File: config.mk
export PLATFORM = asap7
export DESIGN_NAME = pack_8_n_flat
export DESIGN_NICKNAME = d
export VERILOG_FILES = /design/src/rtl/pack_8_n_if.sv /design/src/rtl/pack_8_n.sv /design/src/flat_wrapper.sv
export SDC_FILE = /design/constraint.sdc
export NUM_CORES = 1
export LEC_CHECK = 0
export ABC_AREA = 1
export ABC_CLOCK_PERIOD_IN_PS = 350
export BUFFER_PORTS_ARGS = -buffer_cell BUFx2_ASAP7_75t_R
export CORE_MARGIN = 0.75
export CORE_UTILIZATION = 43
export CORNER = TC
export DETAILED_ROUTE_END_ITERATION = 16
export PLACE_DENSITY_LB_ADDON = 0.05
export RECOVER_POWER = 100
export SLEW_MARGIN = 20
export SYNTH_ARGS = -nofsm -noshare
export SYNTH_HDL_FRONTEND = slang
export SYNTH_SLANG_ARGS = --single-unit
File: constraint.sdc
# times in ps, capacitances in fF
create_clock -name clk_4f -period 350 [get_ports clk_4f]
set_clock_uncertainty 10 [all_clocks]
set_input_delay 17.5 -clock clk_4f [delete_from_list [all_inputs] [get_ports clk_4f]]
set_output_delay 17.5 -clock clk_4f [all_outputs]
set_load 5 [all_outputs]
File: src/rtl/pack_8_n_if.sv
// Lane-packer bus bundle: the narrow lane input side and the packed-word
// output side, each with its own valid/ready handshake.
interface pack_8_n_if #(
  parameter int IN_W  = 8,
  parameter int RATIO = 4
);
  localparam int OUT_W = IN_W * RATIO;

  logic [IN_W-1:0]  data_in;
  logic             valid_in;
  logic             in_ready;
  logic             flush_in;
  logic [OUT_W-1:0] data_out;
  logic [RATIO-1:0] keep_out;
  logic             valid_out;
  logic             out_ready;

  // Upstream de-serialiser plus downstream sink, as seen by the environment.
  modport master (
    output data_in, valid_in, flush_in, out_ready,
    input  in_ready, data_out, keep_out, valid_out
  );

  // The packer itself.
  modport slave (
    input  data_in, valid_in, flush_in, out_ready,
    output in_ready, data_out, keep_out, valid_out
  );
endinterface

File: src/rtl/pack_8_n.sv
// Lane packer: collects RATIO lanes of IN_W bits MSB-first into one word,
// with output back-pressure, partial-word flush (explicit or after an idle
// timeout) and a per-lane keep mask marking which lanes of the word are real.
module pack_8_n #(
  parameter int IN_W     = 8,
  parameter int RATIO    = 4,
  parameter int IDLE_CYC = 4
) (
  input  logic          clk_4f,
  input  logic          reset,
  pack_8_n_if.slave     bus
);
  localparam int OUT_W = IN_W * RATIO;
  localparam int ACC_W = OUT_W - IN_W;
  localparam int CW    = (RATIO > 1) ? $clog2(RATIO) : 1;
  localparam int LW    = CW + 1;
  localparam int IW    = (IDLE_CYC > 0) ? $clog2(IDLE_CYC + 1) : 1;

  logic [ACC_W-1:0] acc_q, acc_d;
  logic [CW-1:0]    cnt_q, cnt_d;
  logic [IW-1:0]    idle_q, idle_d;
  logic [OUT_W-1:0] data_out_q, data_out_d;
  logic [RATIO-1:0] keep_q, keep_d;
  logic             valid_q, valid_d;

  logic             in_ready;
  logic             accept;
  logic [LW-1:0]    lanes_n;
  logic             idle_step;
  logic [IW-1:0]    idle_next;
  logic             auto_flush;
  logic             emit;
  logic [OUT_W-1:0] held_w;
  logic [OUT_W-1:0] packed_w;
  logic [RATIO-1:0] packed_keep;

  // A new lane may only enter when the output register is free or being drained.
  assign in_ready      = !valid_q || bus.out_ready;
  assign bus.in_ready  = in_ready;
  assign bus.data_out  = data_out_q;
  assign bus.keep_out  = keep_q;
  assign bus.valid_out = valid_q;

  // Decide this edge's accept/emit and build the candidate output word.
  always_comb begin
    accept    = bus.valid_in && in_ready;
    lanes_n   = {1'b0, cnt_q} + LW'(accept);

    // The idle counter saturates; the timeout fires on the edge it reaches
    // IDLE_CYC, or later on the first edge the output side lets us through.
    idle_step  = (cnt_q != '0) && !accept && (idle_q != IW'(IDLE_CYC));
    idle_next  = idle_step ? idle_q + IW'(1) : idle_q;
    auto_flush = (IDLE_CYC != 0) && (idle_next == IW'(IDLE_CYC));

    emit = in_ready && (lanes_n != '0) &&
           ((lanes_n == LW'(RATIO)) || bus.flush_in || auto_flush);

    // Held lanes sit right-justified in the accumulator; left-justify them
    // so the first lane lands in the MSBs and unused lanes read as zero.
    held_w      = accept ? {acc_q, bus.data_in} : {{IN_W{1'b0}}, acc_q};
    packed_w    = held_w << (IN_W * (RATIO - int'(lanes_n)));
    packed_keep = ~({RATIO{1'b1}} >> lanes_n);

    acc_d      = acc_q;
    cnt_d      = cnt_q;
    idle_d     = idle_next;
    data_out_d = data_out_q;
    keep_d     = keep_q;
    valid_d    = valid_q;

    if (valid_q && bus.out_ready) begin
      valid_d = 1'b0;
    end

    if (emit) begin
      data_out_d = packed_w;
      keep_d     = packed_keep;
      valid_d    = 1'b1;
      acc_d      = '0;
      cnt_d      = '0;
      idle_d     = '0;
    end else if (accept) begin
      acc_d  = held_w[ACC_W-1:0];
      cnt_d  = lanes_n[CW-1:0];
      idle_d = '0;
    end
  end

  // State and registered outputs; reset discards any partial lanes at once.
  always_ff @(posedge clk_4f or negedge reset) begin
    if (!reset) begin
      acc_q      <= '0;
      cnt_q      <= '0;
      idle_q     <= '0;
      data_out_q <= '0;
      keep_q     <= '0;
      valid_q    <= 1'b0;
    end else begin
      acc_q      <= acc_d;
      cnt_q      <= cnt_d;
      idle_q     <= idle_d;
      data_out_q <= data_out_d;
      keep_q     <= keep_d;
      valid_q    <= valid_d;
    end
  end
endmodule
File: src/flat_wrapper.sv
// flat-port wrapper written by rule: the top's interface ports become plain ports
module pack_8_n_flat 
#(
  parameter int IN_W     = 8,
  parameter int RATIO    = 4,
  parameter int IDLE_CYC = 4
)
  (clk_4f, reset, bus_data_in, bus_valid_in, bus_flush_in, bus_out_ready, bus_in_ready, bus_data_out, bus_keep_out, bus_valid_out);
  pack_8_n_if #(.IN_W(IN_W), .RATIO(RATIO)) bus_i ();
  input  logic clk_4f;
  input  logic reset;
  input wire logic [$bits(bus_i.data_in)-1:0] bus_data_in;
  input wire logic [$bits(bus_i.valid_in)-1:0] bus_valid_in;
  input wire logic [$bits(bus_i.flush_in)-1:0] bus_flush_in;
  input wire logic [$bits(bus_i.out_ready)-1:0] bus_out_ready;
  output wire logic [$bits(bus_i.in_ready)-1:0] bus_in_ready;
  output wire logic [$bits(bus_i.data_out)-1:0] bus_data_out;
  output wire logic [$bits(bus_i.keep_out)-1:0] bus_keep_out;
  output wire logic [$bits(bus_i.valid_out)-1:0] bus_valid_out;
  assign bus_i.data_in = bus_data_in;
  assign bus_i.valid_in = bus_valid_in;
  assign bus_i.flush_in = bus_flush_in;
  assign bus_i.out_ready = bus_out_ready;
  assign bus_in_ready = bus_i.in_ready;
  assign bus_data_out = bus_i.data_out;
  assign bus_keep_out = bus_i.keep_out;
  assign bus_valid_out = bus_i.valid_out;
  pack_8_n #(.IN_W(IN_W), .RATIO(RATIO), .IDLE_CYC(IDLE_CYC)) u_core (.clk_4f(clk_4f), .reset(reset), .bus(bus_i));
endmodule
==> impl_metrics.csv, run 1 <==
group,metric,value,unit
status,status,"finished clean",
hold_path,hp-class,"in -> reg",
sta,worst_pin_slew,161.9,ps
final_layout,final_core_util,52.87,%
final_layout,multi_input_area,27.75,µm²
clock_tree,cts_buffers,9,
route,wl_per_cell,1.782,µm
job,max_cap_violations,0,
clock_tree,clk_latency,62,ps
critical_path,critPathLaunch,"u_core.bus.valid_out",
synth,synth_area_per_cell,0.1353,µm²
route,drc,0,
synth,synthFlopType,"DFFASRHQNx1",
clock_tree,tritoncts,"built",
synth,yosysUniqueCellTypes,21,
final_layout,regArea,25.02,µm²
route,detail_route.first_pass.iterations,2,
global_route,grt_pass1_wl,1.914,mm
placement,io_buffers,50,
floorplanning,ios,51,
hold_path,min_path_cells,4,
global_route,grt_max_degree,43,
clock_tree,root_buffer,"BUFx4",
sta,grt_setup_unrepaired,"no",
final_layout,layout-drive-gt1-share,19.23,%
synth,synth_area_leaders,"DFFASRHQNx1, NOR2x1, AOI21x1",
synth,syn_area,58.19,µm²
critical_path,start_kind,"flop",
sta,hold_viol,0,
route,finalWirelength,1.169,mm
floorplanning,start_util,44.20,%
sta,final_max_slew_viol_count,0,
critical_path,required,396,ps
critical_path,regToRegSetupSlack,16,ps
floorplanning,die_area,172.4,µm²
synth,ys_seq_elements,66,
clock_tree,cts_setup_buffers,0,
placement,place_inst,620,
floorplanning,core_area,131.7,µm²
critical_path,crit_type,"reg -> reg",
pwr,leakage,43.13,nW
critical_path,r2r_start,"u_core.bus.valid_out",
final_layout,area_delta_synth_final,19.62,%
placement,gp_congestion,0.5569,
global_route,overflow,0,
floorplanning,die_width,13.13,µm
final_layout,diodes,0,
sta,fin_tns_setup,0,ps
pwr,powerDensity,18660,mW/mm²
sta,max_freq,2.996,GHz
synth,ys_seq_area_share,43.00,%
critical_path,r2r_cells,8,
synth,synth_commonest_cells,"NOR2x1, DFFASRHQNx1, INVx1",
critical_path,end_kind,"flop",
final_layout,nets,580,
synth,synth.most_common_cell,"NOR2x1",
clock_tree,cts.path.max_buffers,2,
synth,synthCells,430,
sta,finalSetupViolCount,0,
synth,yosysTopAreaCell,"DFFASRHQNx1",
final_layout,nFillCells,769,
route,viasPerCell,6.046,
synth,async_flop_share,100.0,%
clock_tree,htree_levels,3,
clock_tree,clock_sinks,66,
floorplanning,die_h,13.13,µm
sta,fin_crit_sh,95.37,%
placement,dp_hpwl,836.5,µm
pwr,vdd_drop_max,0.006097,V
critical_path,r2r_end,"u_core.bus.data_out[23]",
clock_tree,clkTransAtPathRegs,21,ps
global_route,grt_pass1_vias,3767,
floorplanning,rows,42,
synth,yosysTopAreaCellShare,43.00,%
hold_path,hp-start,"bus_data_in[3]",
hold_path,min_to,"u_core.bus.data_out[3]",
final_layout,layout.cells.non_filler,656,
sta,period_minus_slack,333.8,ps
route,via_count,3966,
route,ant_nets,0,
critical_path,cp.arrival,379,ps
global_route,grt_use_total,8.849,%
sta,relSlewSlack,49.40,%
synth,synth_warnings,1,
critical_path,path_max_fanout,17,
route,first_iter_violations,82,
through the flow:
stage                     setup slack [ps]  instance area [µm²]  hold slack, ps  power (mW)
after global routing                 2.161                69.60           1.271       1.360
after CTS                            13.91                69.74           1.379       1.312
final                                16.20                69.60           3.103       1.299
after global placement               22.13                66.35           36.18       1.130
after detailed placement             19.34                66.35           36.49       1.131
after floorplan                      50.86                61.03          -13.66       1.013
area by class of cell:
| class | instances | share of cell area, % |
|---|---|---|
| timing repair buffer | 84 | 9.405 |
| inverter | 68 | 4.357 |
| tie | 66 | 4.147 |
| multi-input combinational | 272 | 39.86 |
| clock buffer | 16 | 2.765 |
| tap | 84 | 3.519 |
| sequential | 66 | 35.94 |
worst max-delay path, cell delays in order (launching register included):
cell and delay [ps]:
DFFASRHQNx1 73, OAI21x1 36, BUFx3 33, BUFx3 41, OAI21x1 21, NAND2x1 55, NOR2x1 26, NOR2x1 16
AOI21x1 12
worst max path at each step:
stage                                    to  slack (ps)  cells past startpoint
finish              u_core.bus.data_out[23]          16                      8
detailed placement  u_core.bus.data_out[23]          19                      8
global route        u_core.bus.data_out[23]           2                      8
floorplan           u_core.bus.data_out[10]          51                      9
CTS                 u_core.bus.data_out[23]          14                      8
global placement    u_core.bus.data_out[19]          22                      8
logic make-up after synthesis:
| logic type | Yosys count | synth area share (%) |
|---|---|---|
| xor+xnor | 2 | 0.5512 |
| buf+inv | 91 | 9.146 |
| simple gates | 151 | 23.10 |
| other cells | 1 | 0.07517 |
| compound gates | 119 | 24.13 |
| flops | 66 | 43.00 |
sequential cells by signal, indices dropped and copies added, names as in the netlist:
name,flops
u_core.acc_q,24
u_core.bus.data_out,32
u_core.bus.keep_out,4
u_core.bus.valid_out,1
u_core.cnt_q,2
u_core.idle_q,3
power by group:
group	leakage [nW]	switching, mW	total, mW	internal (mW)
Sequential	10.7	0.0488	0.363	0.314
Clock	2.44	0.0773	0.177	0.0995
Combinational	30.0	0.532	0.759	0.227
Total	43.1	0.658	1.30	0.641
repair_timing:
action | in CTS | in global routing
hold endpoints to repair | 48 | 0
gates resized for setup | 0 | 0
hold buffers | 20 | 0
placed cells by master, fill, tap and decap left out:
master and count:
NOR2x1 94, BUFx2 74, INVx1 66, DFFASRHQNx1 66
TIEHIx1 66, AOI21x1 61, NAND2x1 51, OAI21x1 47
BUFx4 9, BUFx3 9, OAI22x1 8, BUFx6f 4
AND3x2 3, BUFx10 3, INVx3 2, AO21x1 2
XOR2x2 2, NAND3x1 1, OA21x2 1, AND2x2 1
NOR2x2 1, BUFx8 1
layer usage:
layer,vias to the layer above,wire (µm),global-route usage (%)
M6,0,0,0
M1,1540,-,-
M2,2209,487,21.19
M4,39,76,1.917
M5,0,32,3.039
M3,178,572,17.21
M7,-,0,0
(Power assumes the default switching activity.)
==> run 2: changes to the inputs <==
- ABC_CLOCK_PERIOD_IN_PS: 350 -> 430
- clock period: 350 -> 430 ps (I/O delays scaled with it)
==> run 2 against run 1 <==
  * Via count up 0.83%
  * Sequential share of layout area increased by 0.24 points
  * Clock power shrank 18%
  * Global-route usage grew 0.13 points
  * Clock-buffer cell count unchanged
  * Worst setup slack improved by 37 ps
  * Wire length grew 0.26%
  * Hold slack improved by 1.7 ps
  * Critical path depth shrank 2
  * Critical path type unchanged
  * Highest routed layer unchanged
==> impl_metrics.csv, run 2 (same netlist as run 1, synthesis figures left out) <==
group,metric,value,unit
status,status,"finished clean",
final_layout,diodes,0,
placement,dp_hpwl,835.9,µm
global_route,grt_pass1_vias,3811,
pwr,swShare,50.91,%
sta,finalSetupViolCount,0,
clock_tree,clock_sinks,66,
final_layout,multi_input_area,27.75,µm²
floorplanning,die_h,13.13,µm
critical_path,start_kind,"flop",
floorplanning,start_util,44.20,%
pwr,vdd_drop_max,0.005948,V
pwr,p_clk_share,13.8,%
clock_tree,tritoncts,"built",
job,max_cap_violations,0,
pwr,internal_power,517.7,µW
sta,fin_tns_setup,0,ps
sta,worst_pin_slew,237.5,ps
final_layout,layout-drive-gt1-share,18.66,%
floorplanning,core_area,131.7,µm²
pwr,p_switching,536.9,µW
pwr,total_power,1.055,mW
final_layout,regArea,25.02,µm²
clock_tree,cts.path.max_buffers,2,
route,drc,0,
final_layout,largest_reg_flops,32,
critical_path,path_max_fanout,48,
pwr,powerDensity,15250,mW/mm²
clock_tree,cts_buffers,9,
floorplanning,ios,51,
global_route,overflow,0,
route,first_iter_violations,29,
sta,fin_crit_sh,87.63,%
floorplanning,die_area,172.4,µm²
final_layout,layout.cells.non_filler,652,
route,ant_nets,0,
global_route,grt_max_degree,51,
critical_path,end_kind,"flop",
sta,period_minus_slack,376.8,ps
pwr,leakage,42.51,nW
sta,hold_viol,0,
placement,place_inst,617,
final_layout,area_delta_synth_final,18.82,%
route,wl_per_cell,1.798,µm
pwr,seqPwrFrac,28.1,%
final_layout,layout_commonest_cell,"NOR2x1",
clock_tree,clkTransAtPathRegs,22,ps
clock_tree,htree_levels,3,
final_layout,final_core_util,52.51,%
floorplanning,die_width,13.13,µm
clock_tree,root_buffer,"BUFx4",
final_layout,nFillCells,770,
critical_path,crit_type,"reg -> reg",
final_layout,nets,576,
hold_path,hp-class,"in -> async",
sta,final_max_slew_viol_count,0,
final_layout,layout_common_cells,"NOR2x1, BUFx2, INVx1, DFFASRHQNx1, TIEHIx1",
clock_tree,clk_latency,63,ps
critical_path,required,464,ps
clock_tree,cts_setup_buffers,0,
route,via_count,3999,
route,detail_route.first_pass.iterations,2,
placement,gp_congestion,0.5432,
route,viasPerCell,6.133,
placement,io_buffers,50,
route,finalWirelength,1.172,mm
sta,grt_setup_unrepaired,"no",
global_route,grt_pass1_wl,1.945,mm
sta,max_freq,2.654,GHz
sta,relSlewSlack,25.77,%
global_route,grt_use_total,8.980,%
pwr,combinationalPowerShare,58.2,%
floorplanning,rows,42,
critical_path,cp.arrival,411,ps
## run 2: area by class of cell
| class | instances | area share [%] |
|---|---|---|
| inverters | 68 | 4.386 |
| clock buffers | 16 | 2.784 |
| tie cells | 66 | 4.175 |
| repair buffers | 80 | 8.794 |
| multi-input cells | 272 | 40.13 |
| flip-flops and latches | 66 | 36.19 |
| well taps | 84 | 3.543 |
## run 2: metal layers
metal	GRT usage, %	share of wire [%]	wire (µm)	vias up
M1	-	-	-	1532
M2	19.85	39	459	2262
M3	18.43	51	598	164
M4	2.534	7.1	83	41
M5	3.039	2.7	32	0
M6	0	0	0	0
M7	0	0	0	-
## run 2: critical path, cell delays in order (launching register included)
cell	delay [ps]
DFFASRHQNx1	73
OAI21x1	53
BUFx3	96
OAI21x1	47
NOR2x1	27
OAI21x1	15
AOI21x1	15
## run 2: what timing repair did
action	in CTS	in global routing
resized for setup	0	0
hold buffers	19	0
endpoints found under the hold margin	53	0
## run 2: power groups by stage
stage | sequential (mW) | combinational, mW | clock, mW
after floorplan | 0.296 | 0.528 | 0
after global placement | 0.301 | 0.615 | 0
after detailed placement | 0.302 | 0.616 | 0
after CTS | 0.297 | 0.620 | 0.148
after global routing | 0.300 | 0.649 | 0.155
final | 0.296 | 0.614 | 0.145
## run 2: per-stage QoR
step                instance area [µm²]  setup slack [ps]  hold slack [ps]
floorplan                         61.03             130.9           -9.663
global placement                  65.97             102.7            45.87
detailed placement                65.97             97.71            45.72
CTS                               69.28             98.74            4.325
global route                      69.14             41.81            4.150
finish                            69.14             53.20            4.829
## run 2: worst paths after layout
path / from / to / slack, ps / depth (start not counted)
max in group asynchronous: reset / u_core.acc_q[23] / 264 / 3
max: u_core.bus.valid_out / u_core.bus.data_out[29] / 53 / 6
min reg2reg: u_core.bus.keep_out[3] / u_core.bus.keep_out[3] / 46 / 1
min in group clk_4f: bus_data_in[0] / u_core.bus.data_out[0] / 7 / 4
min: reset / u_core.bus.keep_out[3] / 5 / 2
max reg2reg: u_core.bus.valid_out / u_core.bus.data_out[29] / 53 / 6
